The PDK used here is ASAP7 with modified .lib files: the timing, capacitance and power values were changed, while the .lef, .gds and wire RC files are unchanged. All results below are for the modified .lib, and differ from what the original PDK gives.

===== config.mk =====
export PLATFORM = asap7
export DESIGN_NAME = uart_tx
export DESIGN_NICKNAME = d
export VERILOG_FILES = /design/src/rtl/uart_tx_pkg.sv /design/src/rtl/uart_tx_serializer.sv /design/src/rtl/uart_tx.sv
export SDC_FILE = /design/constraint.sdc
export NUM_CORES = 1
export LEC_CHECK = 0
export BC_NLDM_LIB_FILES = /design/modified/asap7sc7p5t_AO_RVT_FF_nldm_211120.lib /design/modified/asap7sc7p5t_INVBUF_RVT_FF_nldm_220122.lib /design/modified/asap7sc7p5t_OA_RVT_FF_nldm_211120.lib /design/modified/asap7sc7p5t_SIMPLE_RVT_FF_nldm_211120.lib /design/modified/asap7sc7p5t_SEQ_RVT_FF_nldm_220123.lib
export BUFFER_PORTS_ARGS = -buffer_cell BUFx4_ASAP7_75t_R
export CAP_MARGIN = 20
export CORE_ASPECT_RATIO = 0.8
export CORE_UTILIZATION = 35
export CORNER = BC
export CTS_CLUSTER_DIAMETER = 30
export DETAILED_ROUTE_END_ITERATION = 6
export PLACE_DENSITY = 0.58
export SLEW_MARGIN = 20
export SYNTH_ARGS = -nofsm -noshare
export SYNTH_HDL_FRONTEND = slang
export SYNTH_SLANG_ARGS = --single-unit

===== constraint.sdc =====
# times in ps, capacitances in fF
create_clock -name CLK -period 180 [get_ports CLK]
set_clock_uncertainty 10 [all_clocks]
set_input_delay 36 -clock CLK [delete_from_list [all_inputs] [get_ports CLK]]
set_output_delay 36 -clock CLK [all_outputs]
set_load 2 [all_outputs]

===== src/rtl/uart_tx_pkg.sv =====
// Shared types and line levels for the UART transmitter.
// Optional parity support is enabled by defining UART_TX_PARITY_EN.
package uart_tx_pkg;

  typedef enum logic [2:0] {
    IDLE,
    START,
    DATA,
    PARITY,
    STOP
  } state_t;

  localparam logic START_BIT  = 1'b0;
  localparam logic STOP_BIT   = 1'b1;
  localparam logic IDLE_LEVEL = 1'b1;

endpackage


===== src/rtl/uart_tx_serializer.sv =====
// Load-and-shift register with a data-bit index counter for the UART transmitter.
// ser_bit is the next bit to present; ser_done flags that the last data bit is on the line.
module uart_tx_serializer #(
  parameter int DATA_WIDTH = 8
) (
  input  logic                  CLK,
  input  logic                  RST,
  input  logic                  load,
  input  logic                  shift_en,
  input  logic [DATA_WIDTH-1:0] data,
  output logic                  ser_bit,
  output logic                  ser_done
);

  localparam int CNT_W = (DATA_WIDTH > 1) ? $clog2(DATA_WIDTH) : 1;
  localparam logic [CNT_W-1:0] LAST_IDX = CNT_W'(DATA_WIDTH - 1);

  logic [DATA_WIDTH-1:0] shift_q, shift_d;
  logic [CNT_W-1:0]      cnt_q, cnt_d;
  logic                  armed_q, armed_d;

  // The first shift after a load puts bit 0 on the line, so it restarts the
  // index at 0 instead of advancing it; later shifts advance and saturate.
  always_comb begin
    shift_d = shift_q;
    cnt_d   = cnt_q;
    armed_d = armed_q;
    if (load) begin
      shift_d = data;
      cnt_d   = '0;
      armed_d = 1'b1;
    end else if (shift_en) begin
      shift_d = shift_q >> 1;
      armed_d = 1'b0;
      if (armed_q) begin
        cnt_d = '0;
      end else if (cnt_q != LAST_IDX) begin
        cnt_d = cnt_q + CNT_W'(1);
      end
    end
  end

  always_ff @(posedge CLK or negedge RST) begin
    if (!RST) begin
      shift_q <= '0;
      cnt_q   <= '0;
      armed_q <= 1'b0;
    end else begin
      shift_q <= shift_d;
      cnt_q   <= cnt_d;
      armed_q <= armed_d;
    end
  end

  assign ser_bit  = shift_q[0];
  assign ser_done = !armed_q && (cnt_q == LAST_IDX);

endmodule


===== src/rtl/uart_tx.sv =====
// UART transmitter: start bit, LSB-first data, optional parity, one stop bit, one bit per CLK.
// Define UART_TX_PARITY_EN to include the parity state and generator.
module uart_tx #(
  parameter int DATA_WIDTH = 8
) (
  input  logic                  CLK,
  input  logic                  RST,
  input  logic [DATA_WIDTH-1:0] P_DATA,
  input  logic                  DATA_VALID,
  input  logic                  PAR_EN,
  input  logic                  PAR_TYP,
  output logic                  TX_READY,
  output logic                  TX_OUT,
  output logic                  BUSY
);

  import uart_tx_pkg::*;

  state_t state_q, state_d;
  logic   tx_out_q, tx_out_d;
  logic   busy_q, busy_d;
  logic   tx_ready;
  logic   accept;
  logic   shift_en;
  logic   ser_bit;
  logic   ser_done;

`ifdef UART_TX_PARITY_EN
  logic   par_en_q, par_en_d;
  logic   par_bit_q, par_bit_d;
`else
  logic   unused_par_cfg;
  assign unused_par_cfg = PAR_EN ^ PAR_TYP;
`endif

  assign tx_ready = (state_q == IDLE) || (state_q == STOP);
  assign accept   = DATA_VALID && tx_ready;

  uart_tx_serializer #(
    .DATA_WIDTH(DATA_WIDTH)
  ) u_serializer (
    .CLK     (CLK),
    .RST     (RST),
    .load    (accept),
    .shift_en(shift_en),
    .data    (P_DATA),
    .ser_bit (ser_bit),
    .ser_done(ser_done)
  );

  // Outputs are computed for the state being entered so TX_OUT/BUSY stay registered.
  always_comb begin
    state_d  = state_q;
    tx_out_d = tx_out_q;
    busy_d   = busy_q;
    shift_en = 1'b0;
`ifdef UART_TX_PARITY_EN
    par_en_d  = par_en_q;
    par_bit_d = par_bit_q;
    if (accept) begin
      par_en_d  = PAR_EN;
      par_bit_d = (^P_DATA) ^ PAR_TYP;
    end
`endif
    case (state_q)
      IDLE, STOP: begin
        state_d  = IDLE;
        tx_out_d = IDLE_LEVEL;
        busy_d   = 1'b0;
        if (accept) begin
          state_d  = START;
          tx_out_d = START_BIT;
          busy_d   = 1'b1;
        end
      end
      START: begin
        state_d  = DATA;
        tx_out_d = ser_bit;
        busy_d   = 1'b1;
        shift_en = 1'b1;
      end
      DATA: begin
        busy_d = 1'b1;
        if (!ser_done) begin
          tx_out_d = ser_bit;
          shift_en = 1'b1;
        end else begin
          state_d  = STOP;
          tx_out_d = STOP_BIT;
`ifdef UART_TX_PARITY_EN
          if (par_en_q) begin
            state_d  = PARITY;
            tx_out_d = par_bit_q;
          end
`endif
        end
      end
`ifdef UART_TX_PARITY_EN
      PARITY: begin
        state_d  = STOP;
        tx_out_d = STOP_BIT;
        busy_d   = 1'b1;
      end
`endif
      default: begin
        state_d  = IDLE;
        tx_out_d = IDLE_LEVEL;
        busy_d   = 1'b0;
      end
    endcase
  end

  always_ff @(posedge CLK or negedge RST) begin
    if (!RST) begin
      state_q   <= IDLE;
      tx_out_q  <= IDLE_LEVEL;
      busy_q    <= 1'b0;
`ifdef UART_TX_PARITY_EN
      par_en_q  <= 1'b0;
      par_bit_q <= 1'b0;
`endif
    end else begin
      state_q   <= state_d;
      tx_out_q  <= tx_out_d;
      busy_q    <= busy_d;
`ifdef UART_TX_PARITY_EN
      par_en_q  <= par_en_d;
      par_bit_q <= par_bit_d;
`endif
    end
  end

  assign TX_READY = tx_ready;
  assign TX_OUT   = tx_out_q;
  assign BUSY     = busy_q;

endmodule


===== asap7_excerpts/config.mk =====
# Excerpt of asap7/config.mk
# A value set with ?= is a default, which the design's own settings replace.
export DONT_USE_CELLS          = *x1p*_ASAP7* *xp*_ASAP7*
export DONT_USE_CELLS          += SDF* ICG*
export IO_PLACER_H             ?= M4
export IO_PLACER_V             ?= M5
export PLACE_DENSITY ?= 0.60
export MIN_ROUTING_LAYER       ?= M2
export MIN_CLK_ROUTING_LAYER   ?= M4
export MAX_ROUTING_LAYER       ?= M7

===== asap7_excerpts/tech.lef =====
# Excerpt of asap7/lef/asap7_tech_1x_201209.lef
LAYER M1
  TYPE ROUTING ;
  DIRECTION VERTICAL ;
  PITCH 0.036 ;
  WIDTH 0.018 ;
END M1
LAYER M2
  TYPE ROUTING ;
  DIRECTION HORIZONTAL ;
  WIDTH 0.018 ;
  PITCH 0.045 0.036 ;
END M2
LAYER M3
  TYPE ROUTING ;
  DIRECTION VERTICAL ;
  PITCH 0.036 ;
  WIDTH 0.018 ;
END M3
LAYER M4
  TYPE ROUTING ;
  DIRECTION HORIZONTAL ;
  PITCH 0.048 ;
  WIDTH 0.024 ;
END M4
LAYER M5
  TYPE ROUTING ;
  DIRECTION VERTICAL ;
  PITCH 0.048 ;
  WIDTH 0.024 ;
END M5
LAYER M6
  TYPE ROUTING ;
  DIRECTION HORIZONTAL ;
  PITCH 0.064 ;
  WIDTH 0.032 ;
END M6
LAYER M7
  TYPE ROUTING ;
  DIRECTION VERTICAL ;
  PITCH 0.064 ;
  WIDTH 0.032 ;
  TYPE ROUTING ;
  DIRECTION VERTICAL ;
END M7
# Excerpt of asap7/lef/asap7sc7p5t_28_R_1x_220121a.lef
SITE asap7sc7p5t
  CLASS CORE ;
  SIZE 0.054 BY 0.270 ;
END asap7sc7p5t

===== asap7_excerpts/setRC.tcl =====
# Excerpt of asap7/setRC.tcl
# Resistance in kohm and capacitance in fF, per um of wire. Final timing uses extracted values instead.
set_layer_rc -layer M2 -resistance 4.62311E-02 -capacitance 1.84542E-01
set_layer_rc -layer M3 -resistance 3.63251E-02 -capacitance 1.53955E-01
set_layer_rc -layer M4 -resistance 2.03083E-02 -capacitance 1.89434E-01
set_layer_rc -layer M5 -resistance 1.93005E-02 -capacitance 1.71593E-01
set_layer_rc -layer M6 -resistance 1.18619E-02 -capacitance 1.76146E-01
set_layer_rc -layer M7 -resistance 1.25311E-02 -capacitance 1.47030E-01
set_wire_rc -signal -resistance 3.23151E-02 -capacitance 1.73323E-01
set_wire_rc -clock -resistance 5.13971E-02 -capacitance 1.44549E-01

===== asap7_excerpts/modified/cells.lib =====
/* modified .lib (not the original values) */
/* An excerpt, not the whole library; the values are the modified ones that the flow read. Cells:
   for some kinds of gate, the type with the most total area after synthesis of run 1. Some cells of
   the worst setup path after layout of run 1 are included. Delay tables are given for some arcs of
   that path, cut to the rows and columns near its slews and loads. Where several tables fit an
   arc's edges, the slowest sets its delay; tables that set no delay on this path are left out.
   Further tables are examples, with their first few index points only. All files have the units and
   conditions of the first. Other cells, attributes and tables are omitted. */
/* /design/modified/asap7sc7p5t_AO_RVT_FF_nldm_211120.lib (modified) */
library (asap7sc7p5t_AO_RVT_FF_nldm_211120) {
  delay_model : table_lookup;
  capacitive_load_unit (1,ff);
  leakage_power_unit : "1pW";
  time_unit : "1ps";
  voltage_unit : "1V";
  nom_voltage : 0.77;
  lu_table_template (delay_template_7x7_x1) {
    variable_1 : input_net_transition;
    variable_2 : total_output_net_capacitance;
  }
  power_lut_template (power_template_7x7_x1) {
    variable_1 : input_transition_time;
    variable_2 : total_output_net_capacitance;
  }
  cell (AO21x1_ASAP7_75t_R) {
    area : 0.08748;
    pin (Y) {
      direction : output;
      function : "(A1 * A2) + (B)";
      timing () {
        related_pin : "B";
        timing_sense : positive_unate;
        timing_type : combinational;
        when : "(!A1 * A2)";
        cell_fall (delay_template_7x7_x1) {
          index_1 ("5, 10, 20, 40");
          index_2 ("1.44, 2.88");
          values ( \
            "13.2201, 16.1402", \
            "14.0798, 16.9913", \
            "15.7047, 18.6338", \
            "18.253, 21.2423" \
          );
        }
      }
    }
    pin (A1) {
      direction : input;
      capacitance : 0.458806;
    }
    pin (A2) {
      direction : input;
      capacitance : 0.469288;
    }
    pin (B) {
      direction : input;
      capacitance : 0.469503;
    }
  }
  cell (AOI21x1_ASAP7_75t_R) {
    area : 0.11664;
    leakage_power () {
      value : 96.1432;
    }
    pin (Y) {
      direction : output;
      function : "(!A1 * !B) + (!A2 * !B)";
      internal_power () {
        related_pin : "B";
        when : "(!A1 * !A2)";
        rise_power (power_template_7x7_x1) {
          index_1 ("5, 10, 20");
          index_2 ("0.36, 0.72");
          values ( \
            "0.451472, 0.458119", \
            "0.443874, 0.447562", \
            "0.449775, 0.451094" \
          );
        }
      }
    }
    pin (A1) {
      direction : input;
      capacitance : 0.917445;
    }
    pin (A2) {
      direction : input;
      capacitance : 0.80643;
    }
    pin (B) {
      direction : input;
      capacitance : 0.918799;
    }
  }
}
/* /design/modified/asap7sc7p5t_INVBUF_RVT_FF_nldm_220122.lib (modified) */
library (asap7sc7p5t_INVBUF_RVT_FF_nldm_211120) {
  lu_table_template (delay_template_7x7_x1) {
    variable_1 : input_net_transition;
    variable_2 : total_output_net_capacitance;
  }
  cell (BUFx2_ASAP7_75t_R) {
    area : 0.0729;
    leakage_power () {
      value : 106.984;
    }
    pin (Y) {
      direction : output;
      function : "A";
      timing () {
        related_pin : "A";
        timing_sense : positive_unate;
        timing_type : combinational;
        cell_rise (delay_template_7x7_x1) {
          index_1 ("5, 10, 20");
          index_2 ("1.44, 2.88, 5.76");
          values ( \
            "7.18648, 8.48165, 10.7783", \
            "8.05, 9.34186, 11.6399", \
            "9.58031, 10.8641, 13.1563" \
          );
        }
      }
    }
    pin (A) {
      direction : input;
      capacitance : 0.519338;
    }
  }
  cell (INVx1_ASAP7_75t_R) {
    area : 0.04374;
    leakage_power () {
      value : 28.7023;
    }
    pin (Y) {
      direction : output;
      function : "!A";
    }
    pin (A) {
      direction : input;
      capacitance : 0.526461;
    }
  }
  cell (INVx4_ASAP7_75t_R) {
    area : 0.08748;
    pin (Y) {
      direction : output;
      function : "!A";
      timing () {
        related_pin : "A";
        timing_sense : negative_unate;
        timing_type : combinational;
        cell_fall (delay_template_7x7_x1) {
          index_1 ("20, 40, 80");
          index_2 ("5.76, 11.52");
          values ( \
            "7.15995, 10.2815", \
            "9.16078, 13.3266", \
            "11.5595, 17.0727" \
          );
        }
      }
    }
    pin (A) {
      direction : input;
      capacitance : 1.99684;
    }
  }
}
/* /design/modified/asap7sc7p5t_OA_RVT_FF_nldm_211120.lib (modified) */
library (asap7sc7p5t_OA_RVT_FF_nldm_211120) {
  lu_table_template (delay_template_7x7_x1) {
    variable_1 : input_net_transition;
    variable_2 : total_output_net_capacitance;
  }
  power_lut_template (power_template_7x7_x1) {
    variable_1 : input_transition_time;
    variable_2 : total_output_net_capacitance;
  }
  cell (OA211x2_ASAP7_75t_R) {
    area : 0.11664;
    pin (Y) {
      direction : output;
      function : "(A1 * B * C) + (A2 * B * C)";
      timing () {
        related_pin : "B";
        timing_sense : positive_unate;
        timing_type : combinational;
        when : "(A1 * A2 * C)";
        cell_fall (delay_template_7x7_x1) {
          index_1 ("10, 20, 40");
          index_2 ("1.44, 2.88");
          values ( \
            "23.3529, 25.8259", \
            "26.0427, 28.5192", \
            "32.0284, 34.4771" \
          );
        }
      }
    }
    pin (A1) {
      direction : input;
      capacitance : 0.492461;
    }
    pin (A2) {
      direction : input;
      capacitance : 0.519081;
    }
    pin (B) {
      direction : input;
      capacitance : 0.397685;
    }
    pin (C) {
      direction : input;
      capacitance : 0.407008;
    }
  }
  cell (OA21x2_ASAP7_75t_R) {
    area : 0.10206;
    leakage_power () {
      value : 105.37;
    }
    pin (Y) {
      direction : output;
      function : "(A1 * B) + (A2 * B)";
      internal_power () {
        related_pin : "B";
        when : "(!A1 * A2)";
        rise_power (power_template_7x7_x1) {
          index_1 ("5, 10");
          index_2 ("1.44, 2.88");
          values ( \
            "0.329439, 0.344685", \
            "0.320487, 0.334721" \
          );
        }
      }
    }
    pin (A1) {
      direction : input;
      capacitance : 0.562705;
    }
    pin (A2) {
      direction : input;
      capacitance : 0.590126;
    }
    pin (B) {
      direction : input;
      capacitance : 0.579052;
    }
  }
}
/* /design/modified/asap7sc7p5t_SIMPLE_RVT_FF_nldm_211120.lib (modified) */
library (asap7sc7p5t_SIMPLE_RVT_FF_nldm_250407) {
  lu_table_template (delay_template_7x7) {
    variable_1 : input_net_transition;
    variable_2 : total_output_net_capacitance;
  }
  cell (AND2x4_ASAP7_75t_R) {
    area : 0.1458;
    pin (Y) {
      direction : output;
      function : "(A * B)";
      timing () {
        related_pin : "A";
        timing_sense : positive_unate;
        timing_type : combinational;
        cell_fall (delay_template_7x7) {
          index_1 ("20, 40");
          index_2 ("2.88, 5.76");
          values ( \
            "18.31, 20.4283", \
            "23.1658, 25.3811" \
          );
        }
      }
    }
    pin (A) {
      direction : input;
      capacitance : 0.891349;
    }
    pin (B) {
      direction : input;
      capacitance : 0.858967;
    }
  }
  cell (AND3x1_ASAP7_75t_R) {
    area : 0.08748;
    cell_leakage_power : 47.7169;
    leakage_power () {
      value : 47.7169;
    }
    pin (Y) {
      direction : output;
      function : "(A * B * C)";
    }
    pin (A) {
      direction : input;
      capacitance : 0.516124;
    }
    pin (B) {
      direction : input;
      capacitance : 0.483833;
    }
    pin (C) {
      direction : input;
      capacitance : 0.509879;
    }
  }
  cell (NAND2x1_ASAP7_75t_R) {
    area : 0.08748;
    cell_leakage_power : 94.1994;
    leakage_power () {
      value : 94.1994;
    }
    pin (Y) {
      direction : output;
      function : "(!A) + (!B)";
    }
    pin (A) {
      direction : input;
      capacitance : 0.733706;
    }
    pin (B) {
      direction : input;
      capacitance : 0.734774;
    }
  }
  cell (NAND2x2_ASAP7_75t_R) {
    area : 0.1458;
    pin (Y) {
      direction : output;
      function : "(!A) + (!B)";
      timing () {
        related_pin : "B";
        timing_sense : negative_unate;
        timing_type : combinational;
        cell_rise (delay_template_7x7) {
          index_1 ("5, 10");
          index_2 ("5.76, 11.52");
          values ( \
            "7.70852, 12.504", \
            "8.71193, 13.5394" \
          );
        }
      }
    }
    pin (A) {
      direction : input;
      capacitance : 1.42738;
    }
    pin (B) {
      direction : input;
      capacitance : 1.5108;
    }
  }
  cell (NOR2x1_ASAP7_75t_R) {
    area : 0.08748;
    cell_leakage_power : 58.7173;
    leakage_power () {
      value : 58.7173;
    }
    pin (Y) {
      direction : output;
      function : "(!A * !B)";
      timing () {
        related_pin : "A";
        timing_sense : negative_unate;
        timing_type : combinational;
        cell_rise (delay_template_7x7) {
          index_1 ("5, 10, 20");
          index_2 ("0.72, 1.44");
          values ( \
            "5.21697, 6.66946", \
            "6.15405, 7.6529", \
            "7.36131, 9.14835" \
          );
        }
      }
    }
    pin (A) {
      direction : input;
      capacitance : 0.806186;
    }
    pin (B) {
      direction : input;
      capacitance : 0.817101;
    }
  }
  cell (OR2x2_ASAP7_75t_R) {
    area : 0.08748;
    cell_leakage_power : 71.5553;
    leakage_power () {
      value : 71.5553;
    }
    pin (Y) {
      direction : output;
      function : "(A) + (B)";
      timing () {
        related_pin : "A";
        timing_sense : positive_unate;
        timing_type : combinational;
        cell_rise (delay_template_7x7) {
          index_1 ("5, 10");
          index_2 ("1.44, 2.88");
          values ( \
            "9.85575, 11.4809", \
            "10.9326, 12.5536" \
          );
        }
      }
    }
    pin (A) {
      direction : input;
      capacitance : 0.57986;
    }
    pin (B) {
      direction : input;
      capacitance : 0.577762;
    }
  }
  cell (TIEHIx1_ASAP7_75t_R) {
    area : 0.04374;
    cell_leakage_power : 1.17619;
    leakage_power () {
      value : 1.17619;
    }
    pin (H) {
      direction : output;
      function : "1";
    }
  }
  cell (XOR2x2_ASAP7_75t_R) {
    area : 0.16038;
    cell_leakage_power : 135.639;
    leakage_power () {
      value : 135.639;
    }
    pin (Y) {
      direction : output;
      function : "(A * !B) + (!A * B)";
      timing () {
        related_pin : "A";
        timing_sense : non_unate;
        timing_type : combinational;
        cell_rise (delay_template_7x7) {
          index_1 ("5, 10, 20");
          index_2 ("1.44, 2.88");
          values ( \
            "17.1338, 19.0513", \
            "18.2221, 20.1427", \
            "20.1149, 22.0372" \
          );
        }
      }
    }
    pin (A) {
      direction : input;
      capacitance : 0.91616;
    }
    pin (B) {
      direction : input;
      capacitance : 0.995201;
    }
  }
}
/* /design/modified/asap7sc7p5t_SEQ_RVT_FF_nldm_220123.lib (modified) */
library (asap7sc7p5t_SEQ_RVT_FF_nldm_220123) {
  lu_table_template (delay_template_7x7) {
    variable_1 : input_net_transition;
    variable_2 : total_output_net_capacitance;
  }
  power_lut_template (passive_power_template_7x1) {
    variable_1 : input_transition_time;
  }
  cell (DFFASRHQNx1_ASAP7_75t_R) {
    area : 0.37908;
    leakage_power () {
      value : 228.805;
    }
    pin (QN) {
      direction : output;
      function : "IQN";
      timing () {
        related_pin : "CLK";
        timing_sense : non_unate;
        timing_type : rising_edge;
        cell_fall (delay_template_7x7) {
          index_1 ("5, 10, 20");
          index_2 ("1.44, 2.88, 5.76");
          values ( \
            "40.0363, 46.289, 55.826", \
            "41.5581, 47.8116, 57.3457", \
            "44.3262, 50.5881, 60.1227" \
          );
        }
      }
    }
    pin (CLK) {
      direction : input;
      capacitance : 0.367301;
      internal_power () {
        when : "(!D * !RESETN * !SETN * !QN)";
        rise_power (passive_power_template_7x1) {
          index_1 ("5, 10, 20");
          values ( \
            "0.377985, 0.372516, 0.367218" \
          );
        }
      }
    }
    pin (D) {
      direction : input;
      capacitance : 0.455103;
    }
    pin (RESETN) {
      direction : input;
      capacitance : 0.586124;
    }
    pin (SETN) {
      direction : input;
      capacitance : 0.850056;
    }
    ff (IQN,IQNN) {
      clear : "!SETN";
      clocked_on : "CLK";
      next_state : "!D";
      preset : "!RESETN";
    }
  }
}

Results with the modified .lib:
Word level (Yosys, flattened, before mapping)
Cells that the tools add are included.
{ "word_totals": {"register_bits": 17, "latchBits": 0, "mem_bits_rw": 0, "romBits": 0, "input_bits": 13, "out_inout_bits": 3, "elab_cells": 41, "mem_count": 0} }
{ "op_classes": {"addsub": 1, "n_mul": 0, "div": 0, "n_lt_le_gt_ge": 0, "n_eq_ne": 6, "n_shift": 0, "n_mux": 18, "n_bitwise": 0, "n_reduce_logical": 10} }
{ "op_table": {"columns": ["cell", "count"], "rows": [
  ["$mux W8", 2],
  ["$mux W3", 5],
  ["$pmux W3 S3", 1],
  ["$mux W1", 7],
  ["$eq A3 B3 Y1 const B", 2],
  ["$pmux W1 S2", 2],
  ["$reduce_or A2 Y1", 2],
  ["$add A3 B1 Y3 const B", 1],
  ["$eq A3 B1 Y1 const B", 1],
  ["$eq A3 B2 Y1 const B", 1],
  ["$logic_not A3 Y1", 1],
  ["$ne A3 B3 Y1 const B", 1],
  ["$pmux W1 S3", 1],
  ["$reduce_bool A3 Y1", 1],
  ["$logic_and A1 B1 Y1", 2],
  ["$ne A2 B2 Y1 const B", 1],
  ["$reduce_and A2 Y1", 1],
  ["$reduce_bool A2 Y1", 1],
  ["$logic_not A1 Y1", 1],
  ["$logic_or A1 B1 Y1", 1]
]} }

Depth between registers and ports, before layout
Gate-level depths: netlist of run 1.
{ "logic_depth": {"word_depth": 6, "depth_mapped": 7, "ltp_nobuf": 7} }

Hierarchy
From an unflattened synthesis of run 1, not the netlist that was laid out.
{ "unflattened": {"cells_unflattened": 90, "hier_area_um2": 12.932} }
{ "by_module_without_submodules": {"columns": ["module", "instances", "cells_each", "area_each_um2", "seq_area_each_um2"], "rows": [
  ["uart_tx_serializer", 1, 62, 9.025, 4.549],
  ["uart_tx", 1, 28, 3.907, 1.895]
]} }

Worst setup path after synthesis of run 1
Ideal clock, no wire load.
{ "synth_path": {"kind": "register to register", "start": "register state_q[1]", "end": "register u_serializer.shift_q[0]", "setup_time_ps": 14.7, "t_arrival_ps": 144.1, "required_time_ps": 155.3, "path_slack_ps": 11.2, "path_stages_with_launch": 8, "path_buffers": 0, "synth_period_minus_slack_ps": 168.8, "cell_sequence": "DFFASRHQNx1 AND2x4 NAND2x2 INVx4 AO21x1 AO21x2 OA211x2 AOI21x1"} }
{ "synth_via": {"elab_chain_len": 4, "word_cells_on_any_way": 9, "classes_between": "eq/ne (3); mux (2); reduce/logical (4)"} }
{ "synth_lines": {"columns": ["element", "line", "rtl"], "rows": [
  ["from (decl)", "uart_tx.sv:19", "state_t state_q, state_d;"],
  ["from (signal assigned)", "uart_tx.sv:123", "state_q <= state_d;"],
  ["$eq A3 B3 Y1 / $logic_not A3 Y1 (equally long branches)", "uart_tx.sv:36", "assign tx_ready = (state_q == IDLE) || (state_q == STOP);"],
  ["$logic_or A1 B1 Y1 *", "uart_tx.sv:36", null],
  ["named net TX_READY", "uart_tx.sv:12", "output logic TX_READY,"],
  ["$logic_and A1 B1 Y1 *", "uart_tx.sv:37", "assign accept = DATA_VALID && tx_ready;"],
  ["$mux W8 / $reduce_bool A2 Y1 (equally long branches)", null, null],
  ["to (signal assigned)", "uart_tx_serializer.sv:49", "shift_q <= shift_d;"],
  ["to (decl)", "uart_tx_serializer.sv:18", "logic [DATA_WIDTH-1:0] shift_q, shift_d;"]
]} }
Mark *: on every way through the listed nets, which the timed path passes. The rest lies on a longest branch.
A chain may end at the register's enable or synchronous reset.

Worst setup path after layout of run 1
{ "layout_path": {"start": "register state_q[1]", "end": "register u_serializer.shift_q[1]"} }
{ "layout_via": {"elab_chain_len": 4, "word_cells_on_any_way": 9, "classes_between": "eq/ne (3); mux (2); reduce/logical (4)"} }
{ "layout_lines": {"columns": ["element"], "rows": [
  ["branches (longest 4 deep; another with $eq A3 B2 Y1)"]
]} }
Parallel ways; which one is timed is not known.

The excerpt's cells in the synthesized netlist of run 1
{ "synth_cell_usage": {"columns": ["lib_cell", "count", "area_um2"], "rows": [
  ["DFFASRHQNx1", 17, 6.444],
  ["OA21x2", 8, 0.816],
  ["AOI21x1", 5, 0.583],
  ["OR2x2", 6, 0.525],
  ["AO21x1", 4, 0.350],
  ["NAND2x1", 4, 0.350],
  ["INVx1", 7, 0.306],
  ["OA211x2", 2, 0.233],
  ["BUFx2", 3, 0.219],
  ["AND3x1", 2, 0.175],
  ["XOR2x2", 1, 0.160],
  ["AND2x4", 1, 0.146],
  ["NAND2x2", 1, 0.146],
  ["INVx4", 1, 0.087],
  ["NOR2x1", 1, 0.087],
  ["TIEHIx1", 1, 0.044],
  ["other types (9)", 14, 1.750],
  ["total", 78, 12.422]
]} }

Slew, load and delay along the final worst setup path of run 1
With extracted wires. A load is pins plus wire; the timer also models wire resistance, so a delay can differ from the table's value at that load.
{ "layout_launch": {"kind": "register to register", "launch_clk_at_ps": 16.4} }
{ "layout_arcs": {"columns": ["lib_cell", "arc", "edges", "wire_delay_in_ps", "input_transition_ps", "load_cap_fF", "arc_delay_ps"], "rows": [
  ["DFFASRHQNx1", "CLK to QN", "rise to fall", 0.0, 10.1, 1.89, 43.4],
  ["AND2x4", "A to Y", "fall to fall", 0.3, 21.9, 2.91, 18.7],
  ["NAND2x2", "B to Y", "fall to rise", 0.4, 7.3, 9.45, 10.1],
  ["INVx4", "A to Y", "rise to fall", 2.2, 22.9, 10.44, 9.6],
  ["AO21x1", "B to Y", "fall to fall", 1.1, 14.8, 1.65, 15.2],
  ["AO21x2", "B to Y", "fall to fall", 0.2, 9.2, 4.50, 18.2],
  ["OA211x2", "B to Y", "fall to fall", 0.2, 12.8, 1.03, 23.4],
  ["AOI21x1", "B to Y", "fall to rise", 0.1, 8.6, 0.52, 6.2]
]} }
{ "layout_path_end": {"t_arrival_ps": 165.7, "required_time_ps": 172.5, "path_slack_ps": 6.8} }

Results with the modified .lib:
==> results of run 1 <==
[placed cells by master, fill, tap and decap left out]
cell	netlist	final
AO21x1_ASAP7_75t_R	4	4
AO21x2_ASAP7_75t_R	1	1
AND3x1_ASAP7_75t_R	2	2
BUFx4_ASAP7_75t_R	0	13
OA21x2_ASAP7_75t_R	8	8
AOI22x1_ASAP7_75t_R	1	1
OAI22x1_ASAP7_75t_R	5	5
NAND2x2_ASAP7_75t_R	1	1
XOR2x2_ASAP7_75t_R	1	1
AND2x2_ASAP7_75t_R	1	1
TIEHIx1_ASAP7_75t_R	1	17
AO32x1_ASAP7_75t_R	1	1
OA211x2_ASAP7_75t_R	2	2
AO22x1_ASAP7_75t_R	1	1
OAI21x1_ASAP7_75t_R	2	2
BUFx3_ASAP7_75t_R	0	3
DFFASRHQNx1_ASAP7_75t_R	17	17
INVx1_ASAP7_75t_R	7	7
AOI21x1_ASAP7_75t_R	5	5
INVx4_ASAP7_75t_R	1	1
NAND2x1_ASAP7_75t_R	4	4
BUFx2_ASAP7_75t_R	3	4
OR2x2_ASAP7_75t_R	6	6
AND4x1_ASAP7_75t_R	1	1
NOR2x1_ASAP7_75t_R	1	1
AND2x4_ASAP7_75t_R	1	1
OR4x1_ASAP7_75t_R	1	1
[registers in the layout, indices dropped and copies added (netlist names)]
register and flops:
u_serializer.shift_q 8, state_q 3, u_serializer.cnt_q 3, BUSY 1, TX_OUT 1, u_serializer.armed_q 1
[final timing paths]
kind / slack [ps] / end
worst max-delay path: 7 / u_serializer.shift_q[1]
worst min-delay path: 0.8 / BUSY
worst max register to register: 7 / u_serializer.shift_q[1]
worst min register to register: 24 / u_serializer.shift_q[1]
max in group asynchronous: 142 / TX_OUT
min in group CLK: 20 / u_serializer.shift_q[7]
[layout make-up]
class | instances | area [µm²] | area share
Clock buffer | 4 | 0.292 | 0.0183
Inverter | 8 | 0.394 | 0.0248
Multi-Input combinational cell | 49 | 5.32 | 0.335
Sequential cell | 17 | 6.44 | 0.406
Tap cell | 38 | 1.11 | 0.0697
Tie cell | 17 | 0.744 | 0.0468
Timing Repair Buffer | 16 | 1.59 | 0.100
[logic make-up after synthesis]
kind of cell,share of synthesized area
buf+inv,0.0493
flops,0.519
xor+xnor,0.0129
other cells,0.00352
compound gates,0.277
simple gates,0.138
[power breakdown]
group          internal (W)  total [W]  switching (W)  leakage, nW
registers          0.000267   0.000315      0.0000478         2.37
clock network     0.0000454  0.0000802      0.0000348        0.214
logic              0.000307   0.000475       0.000168         5.07
total              0.000619   0.000870       0.000251         7.65
[per-layer routing]
layer | track usage | part of all wire | wire length, µm
M2 | 0.0957 | 0.45 | 87
M6 | 0 | 0 | 0
M4 | 0.0211 | 0.057 | 11
M3 | 0.0754 | 0.43 | 83
M7 | 0 | 0 | 0
M5 | 0.0145 | 0.047 | 9
[worst register-to-register path: stages (launching register included)]
cell and delay (ps):
DFFASRHQNx1_ASAP7_75t_R 43, AND2x4_ASAP7_75t_R 19, NAND2x2_ASAP7_75t_R 10, INVx4_ASAP7_75t_R 12
AO21x1_ASAP7_75t_R 16, AO21x2_ASAP7_75t_R 18, OA211x2_ASAP7_75t_R 24, AOI21x1_ASAP7_75t_R 6
[metrics by stage]
stage	total power (W)	cells	worst slack, ps
2_1_floorplan	0.000713	94	11.2
3_3_place_gp	0.000794	145	11.5
3_5_place_dp	0.000795	145	10.4
4_1_cts	0.000875	149	7.77
5_1_grt	0.000899	149	2.81
6_report	0.000870	149	6.80
==> parameters.txt, run 1 <==
Parameter                              Value

Outcome
  Outcome ... finished, final reports clean

Synth
  Most used flip-flop cell after synthesis ... DFFASRHQNx1_ASAP7_75t_R
  Leading cell types by total area after synthesis ... DFFASRHQNx1_ASAP7_75t_R, OA21x2_ASAP7_75t_R, OAI22x1_ASAP7_75t_R
  Fraction of synthesis flops using an asynchronous set or reset pin ... 1.00
  Cell with the most instances after synthesis ... DFFASRHQNx1_ASAP7_75t_R
  Post-Syn Instances ... 78
  Number of different library cells in the post-synthesis netlist ... 25
  Yosys Warn Count ... 1
  FF+latch count, synth ... 17
  Top cells by count, synth ... DFFASRHQNx1_ASAP7_75t_R, OA21x2_ASAP7_75t_R, INVx1_ASAP7_75t_R, OR2x2_ASAP7_75t_R
  Library cell occupying the most area in the post-synthesis netlist ... DFFASRHQNx1_ASAP7_75t_R
  Synthesized area per cell ... 0.159 µm²
  Top-area cell type share of the netlist area ... 0.519
  Post-synthesis sequential area ratio ... 0.519
  Synth Cell Area ... 12.4 µm²

Detailed routing
  Router iterations before antenna repair ... 2
  Routed Wire Length ... 192 µm
  1st-iter DRT viols ... 20
  Routed wire length per instance ... 1.29 µm
  Post-DRT Antenna Nets ... 0
  Total number of vias ... 830
  Number of remaining DRC errors ... 0
  Via density ... 5.57

Pwr
  Highest ir drop seen on vdd ... 9170 µV
  Pwr/cell area ... 54700 nW/µm²
  Static power due to leakage ... 7.65 nW

Timing
  Final-report setup violation count ... 0
  Slew @ Worst Pin ... 42.8 ps
  Aggregate negative setup slack ... 0 ps
  Minimum hold slack ... 0.827 ps
  Highest clock rate ... 5770 MHz
  Count of final hold-check violations ... 0
  Worst-case headroom to the max-slew limit ... 0.866
  Unrepaired setup endpoints after global routing ... false
  Final Slew Violations ... 0
  Final worst path period share ... 0.962
  Post-layout min period ... 173 ps

Setup path
  Class of the most critical setup path ... reg -> reg
  Worst reg2reg path depth ... 7
  Crit path required time ... 173 ps
  Worst flop-to-flop path startpoint ... state_q[1]
  Critical Path, Cell by Cell ... AND2x4, NAND2x2, INVx4, AO21x1, AO21x2, OA211x2, AOI21x1
  Biggest cell delay along the critical path ... 43 ps
  Number of buffers and inverters on the critical path ... 1
  Arrival time at the worst endpoint ... 166 ps
  Highest fanout seen on the critical path ... 14
  Crit end category ... register
  Delay-heaviest family, CP ... compound AO/OA/AOI/OAI gates
  Crit path launch type ... register
  Slowest cell on the critical path ... DFFASRHQNx1_ASAP7_75t_R
  Worst Setup SP ... state_q[1]
  Critical path depth ... 7

Placed design
  RD Place Congestion ... 0.458
  Cell Area, Placed ... 15.6 µm²
  Input/output buffers ... 13
  Detailed-placement wirelength estimate ... 144 µm

Die
  Die Outline Area ... 63.5 µm²
  Initial cell density of the core ... 0.368
  Die H ... 7.33 µm
  Floorplan die width ... 8.66 µm
  Core Footprint ... 33.8 µm²
  Io pins ... 16
  Standard-cell rows ... 19

Clock tree
  Clock insertion delay at the later pin of the skew report ... 17 ps
  Number of hold-repair buffers added at the cts stage ... 0
  TritonCTS sink count ... 17
  Clock-pin slew on the worst setup and hold paths ... 10 ps
  TritonCTS clock tree ... done
  Post-CTS Resized ... 0
  # Post-CTS Setup Buffers ... 0
  Worst-case clock buffer depth ... 2
  Number of H-tree levels ... 1
  Number of buffers added by the clock tree synthesis step ... 3
  Root Buffer ... BUFx2_ASAP7_75t_R

Global routing
  Final global-route overflow total ... 0
  First-pass GRT wire length ... 332 µm
  Number of global-route vias before repair ... 798
  Pin count of the biggest net entering global routing ... 18
  Total global-route track usage ... 0.0420

Flow run
  Max-capacitance violation count ... 0

Cells and area
  Utilization of the core after routing ... 0.470
  Number of nets in the layout ... 125
  Final non-filler cell area ... 15.9 µm²
  Proportion of layout cells with a drive suffix above 1 ... 0.378
  Inserted Diodes ... 0
  Fill count ... 189
  Area delta synth->final ... 27.9%

Min path
  Path type of the worst min-delay path ... in -> async
(Power assumes the default switching activity.)
==> run 2: changes to the inputs <==
- ABC_AREA: unset -> 0
- CORE_UTILIZATION: 35 -> 28
- PLACE_DENSITY: 0.58 -> 0.49
Results with the modified .lib:
==> run 2 against run 1 <==
Against the previous run:
- final area up 1.3%
- routed wire length up 11%
- hold slack about the same
- setup slack better by 12 ps
- via count down 3.6%
- largest cell class unchanged
- highest routed layer unchanged
==> parameters.txt, run 2 (same netlist as run 1, synthesis figures left out) <==
Parameter                              Value

Setup path
  R2R Path End ... u_serializer.shift_q[1]
  Class of the most critical setup path ... reg -> reg
  Highest fanout seen on the critical path ... 14
  Worst flop-to-flop path startpoint ... state_q[1]
  FF-to-FF setup slack ... 19 ps
  Crit path required time ... 174 ps
  Arrival time at the worst endpoint ... 155 ps
  Worst reg2reg path depth ... 7
  Crit path launch type ... register
  Crit end category ... register

Die
  Standard-cell rows ... 21
  Die H ... 7.96 µm
  Initial cell density of the core ... 0.296
  Floorplan die width ... 9.45 µm
  Io pins ... 16
  Core Footprint ... 41.9 µm²
  Die Outline Area ... 75.2 µm²

Clock tree
  Number of hold-repair buffers added at the cts stage ... 0
  TritonCTS sink count ... 17
  TritonCTS clock tree ... done
  Clock-pin slew on the worst setup and hold paths ... 11 ps
  Post-CTS Resized ... 0
  Worst-case clock buffer depth ... 2
  Number of buffers added by the clock tree synthesis step ... 3
  Number of H-tree levels ... 1
  Clock insertion delay at the later pin of the skew report ... 17 ps
  Root Buffer ... BUFx2_ASAP7_75t_R
  # Post-CTS Setup Buffers ... 0

Timing
  Final worst path period share ... 0.893
  Aggregate negative setup slack ... 0 ps
  Minimum hold slack ... 0.778 ps
  Slew @ Worst Pin ... 46.1 ps
  Worst-case headroom to the max-slew limit ... 0.856
  Unrepaired setup endpoints after global routing ... false
  Post-layout min period ... 161 ps
  Final-report setup violation count ... 0
  Final Slew Violations ... 0
  Count of final hold-check violations ... 0
  Highest clock rate ... 6220 MHz

Pwr
  Pwr/cell area ... 54700 nW/µm²
  Static power due to leakage ... 7.77 nW
  Overall power of the completed layout ... 0.000880 W
  Highest ir drop seen on vdd ... 9830 µV

Detailed routing
  Post-DRT Antenna Nets ... 0
  Total number of vias ... 800
  Number of remaining DRC errors ... 0
  Via density ... 5.19
  Routed Wire Length ... 214 µm
  Routed wire length per instance ... 1.39 µm
  1st-iter DRT viols ... 6
  Router iterations before antenna repair ... 2

Cells and area
  Largest register FFs ... 8
  Inserted Diodes ... 0
  Number of nets in the layout ... 126
  Largest registers ranked by flip-flop count ... u_serializer.shift_q (8), state_q (3), u_serializer.cnt_q (3)
  Fill count ... 233
  Cell Count, Final, Fillers Out ... 154
  Largest Register ... u_serializer.shift_q
  Proportion of layout cells with a drive suffix above 1 ... 0.384
  Multi-input logic area ... 5.32 µm²
  Register area ... 6.44 µm²
  Area delta synth->final ... 29.6%
  Most frequent cells in the layout ... DFFASRHQNx1_ASAP7_75t_R, TIEHIx1_ASAP7_75t_R, BUFx4_ASAP7_75t_R

Outcome
  Outcome ... finished, final reports clean

Global routing
  First-pass GRT wire length ... 361 µm
  Final global-route overflow total ... 0
  Total global-route track usage ... 0.0397
  Pin count of the biggest net entering global routing ... 18
  Number of global-route vias before repair ... 775

Placed design
  Detailed-placement wirelength estimate ... 154 µm
  Input/output buffers ... 13
  RD Place Congestion ... 0.482
  Number of placed instances with taps included ... 150

Flow run
  Max-capacitance violation count ... 0

Min path
  Path type of the worst min-delay path ... in -> async
[run 2: per-layer routing]
metal | routed length [µm] | vias to the layer above | GRT usage
M1 | - | 319 | -
M2 | 90 | 448 | 0.0807
M3 | 100 | 28 | 0.0770
M4 | 17 | 5 | 0.0246
M5 | 5 | 0 | 0.0127
M6 | 0 | 0 | 0
M7 | 0 | - | 0
[run 2: cell type report]
cell class / count / area share
flip-flops and latches: 17 / 0.400
multi-input cells: 49 / 0.331
repair buffers: 17 / 0.104
well taps: 42 / 0.0761
tie cells: 17 / 0.0462
inverters: 8 / 0.0245
clock buffers: 4 / 0.0181
[run 2: where the power goes]
| part | internal, W | leakage, nW | switching (W) |
|---|---|---|---|
| clock network | 0.0000454 | 0.214 | 0.0000369 |
| logic | 0.000312 | 5.19 | 0.000171 |
| registers | 0.000267 | 2.37 | 0.0000480 |
[run 2: worst max path at each step]
stage | start | to | depth (start not counted)
2_1_floorplan | state_q[1] | u_serializer.shift_q[0] | 7
3_3_place_gp | state_q[1] | u_serializer.shift_q[1] | 7
3_5_place_dp | state_q[1] | u_serializer.shift_q[1] | 7
4_1_cts | state_q[1] | u_serializer.shift_q[1] | 7
5_1_grt | state_q[1] | u_serializer.shift_q[0] | 7
6_report | state_q[1] | u_serializer.shift_q[1] | 7
[run 2: stage by stage]
step                       util  setup slack (ps)  instance area, µm²
after floorplan               -              11.2                13.1
after global placement    0.377              21.1                15.8
after detailed placement  0.377              19.6                15.8
after CTS                 0.384              18.6                16.1
after global routing      0.384              15.2                16.1
final                     0.384              19.2                16.1
[run 2: worst max-delay path, cell delays in order, from the launching register on]
cell	delay, ps
DFFASRHQNx1_ASAP7_75t_R	43
AND2x4_ASAP7_75t_R	18
NAND2x2_ASAP7_75t_R	6
INVx4_ASAP7_75t_R	7
AO21x1_ASAP7_75t_R	15
AO21x2_ASAP7_75t_R	18
OA211x2_ASAP7_75t_R	24
AOI21x1_ASAP7_75t_R	6
==> run 3: changes to the inputs <==
- PLACE_DENSITY: 0.49 -> 0.51
- clock period: 180 -> 135 ps (I/O delays scaled with it)
Results with the modified .lib:
==> run 3 against run 2 <==
Against the previous run:
- the flow now finishes with violations (negative setup slack)
- register-to-register slack lost 33 ps
- final area up 13%
- largest cell class unchanged
- core utilization is 5.0 points higher
- largest power group unchanged
- via count up 11%
- setup slack lost 33 ps
==> parameters.txt, run 3 (same netlist as run 1, synthesis figures left out) <==
Parameter                              Value

Outcome
  Outcome ... complete, but fails checks
  Violations in the final reports ... negative setup slack

Setup path
  Critical Path, Cell by Cell ... AND2x4, NAND2x2, INVx4, AO21x1, AO21x2, OA211x2, AOI21x1
  Crit end category ... register
  Crit path launch type ... register
  Class of the most critical setup path ... reg -> reg
  Crit path required time ... 128 ps
  Arrival time at the worst endpoint ... 143 ps
  Number of buffers and inverters on the critical path ... 1
  Delay-heaviest family, CP ... compound AO/OA/AOI/OAI gates
  Slowest cell on the critical path ... DFFASRHQNx1_ASAP7_75t_R
  Biggest cell delay along the critical path ... 43 ps
  Highest fanout seen on the critical path ... 3

Cells and area
  Largest register FFs ... 8
  Proportion of layout cells with a drive suffix above 1 ... 0.496
  Utilization of the core after routing ... 0.434
  Inserted Diodes ... 0
  Largest registers ranked by flip-flop count ... u_serializer.shift_q (8), state_q (3), u_serializer.cnt_q (3)
  Most common cell after layout, fill and taps aside ... BUFx3_ASAP7_75t_R
  Most frequent cells in the layout ... BUFx3_ASAP7_75t_R, DFFASRHQNx1_ASAP7_75t_R, TIEHIx1_ASAP7_75t_R
  Largest Register ... u_serializer.shift_q
  Number of nets in the layout ... 149
  Area delta synth->final ... 46.5%

Clock tree
  TritonCTS sink count ... 17
  Number of H-tree levels ... 1
  Worst-case clock buffer depth ... 2
  Clock insertion delay at the later pin of the skew report ... 17 ps
  Clock-pin slew on the worst setup and hold paths ... 10 ps
  Number of buffers added by the clock tree synthesis step ... 3
  Root Buffer ... BUFx2_ASAP7_75t_R
  TritonCTS clock tree ... done

Pwr
  Pwr/cell area ... 77300 nW/µm²
  Static power due to leakage ... 10.2 nW
  Highest ir drop seen on vdd ... 13500 µV

Detailed routing
  Via density ... 5.02
  1st-iter DRT viols ... 15
  M4 routed WL ... 17 µm
  M2 routed wirelength after detailed routing ... 86 µm
  Post-DRT Antenna Nets ... 0
  Total number of vias ... 889
  Number of remaining DRC errors ... 0
  WL M3 ... 110 µm
  Router iterations before antenna repair ... 2
  Routed Wire Length ... 219 µm
  Top Layer Used ... M5
  Routed wire length per instance ... 1.24 µm

Placed design
  RD Place Congestion ... 0.467
  Input/output buffers ... 13
  Worst slack, placed ... -12.6 ps
  Detailed-placement wirelength estimate ... 160 µm

Die
  Die Outline Area ... 75.2 µm²
  Standard-cell rows ... 21
  Initial cell density of the core ... 0.296
  Io pins ... 16
  Floorplan die width ... 9.45 µm
  Core Footprint ... 41.9 µm²
  Die H ... 7.96 µm

Global routing
  Number of global-route vias before repair ... 888
  Pin count of the biggest net entering global routing ... 17
  Final global-route overflow total ... 0
  Total global-route track usage ... 0.0425
  First-pass GRT wire length ... 381 µm

Timing
  Count of final hold-check violations ... 0
  Final worst path period share ... 1.11
  Slew @ Worst Pin ... 24.5 ps
  Worst-case headroom to the max-slew limit ... 0.923
  Highest clock rate ... 6700 MHz
  Final Slew Violations ... 0
  Post-layout min period ... 149 ps
  Final-report setup violation count ... 11
  Minimum setup slack in the final design ... -14.3 ps
  Unrepaired setup endpoints after global routing ... true

Min path
  Path type of the worst min-delay path ... in -> async

Flow run
  Max-capacitance violation count ... 0
## run 3: cell count changes in the layout (fill, tap and decap cells not counted)
cell | previous run | this run
BUFx2_ASAP7_75t_R | 4 | 8
BUFx6f_ASAP7_75t_R | 0 | 2
BUFx4_ASAP7_75t_R | 13 | 12
AND3x1_ASAP7_75t_R | 2 | 1
BUFx4f_ASAP7_75t_R | 0 | 1
BUFx3_ASAP7_75t_R | 4 | 21
AND3x2_ASAP7_75t_R | 0 | 1
## run 3: final timing paths
kind | from | endpoint | slack, ps | cells past startpoint
worst max-delay path | state_q[1] | u_serializer.shift_q[1] | -14 | 7
worst min-delay path | RST | TX_OUT | 3 | 4
worst max register to register | state_q[1] | u_serializer.shift_q[1] | -14 | 7
worst min register to register | u_serializer.shift_q[1] | u_serializer.shift_q[1] | 25 | 1
max in group asynchronous | RST | u_serializer.cnt_q[0] | 85 | 5
min in group CLK | P_DATA[7] | u_serializer.shift_q[7] | 10 | 2
## run 3: area by class of cell
| cell class | count | area [µm²] |
|---|---|---|
| Tap cell | 42 | 1.22 |
| Clock buffer | 4 | 0.292 |
| Sequential cell | 17 | 6.44 |
| Timing Repair Buffer | 40 | 3.76 |
| Inverter | 8 | 0.394 |
| Fill cell | 223 | 23.8 |
| Tie cell | 17 | 0.744 |
| Multi-Input combinational cell | 49 | 5.34 |
## run 3: power by group
part           internal (W)  switching, W
clock network     0.0000606     0.0000480
logic              0.000622      0.000265
registers          0.000356     0.0000546
## run 3: what timing repair did
item,4_1_cts,5_1_grt
pin swaps,5,4
gates resized for setup,1,1
setup endpoints to repair,11,12
setup buffers,5,1
endpoints found under the hold margin,17,0
hold buffers,4,0
## run 3: routing by layer
layer  GRT usage  vias up
M1             -      365
M2        0.0816      484
M3        0.0873       33
M4        0.0279        7
M5        0.0115        0
M6             0        0
M7             0        -
## run 3: through the flow
stage               power (W)  hold slack [ps]  instance area, µm²  instances  setup TNS [ps]
detailed placement    0.00121             14.7                17.1        164           -94.4
global placement      0.00121             14.6                17.1        164           -92.5
CTS                   0.00140             2.36                18.1        176           -77.7
floorplan            0.000956            -8.53                13.1         94            -234
global route          0.00146             1.95                18.2        177            -128
finish                0.00141             2.84                18.2        177           -86.8
## run 3: worst reg2reg max path: cells and delay by family, from the launching register on
kind                   cells  stage delay, ps
DFF                        1              43
AOI/OAI and AO/OA          4              56
and+or+nand+nor            2              24
buffers and inverters      1               3
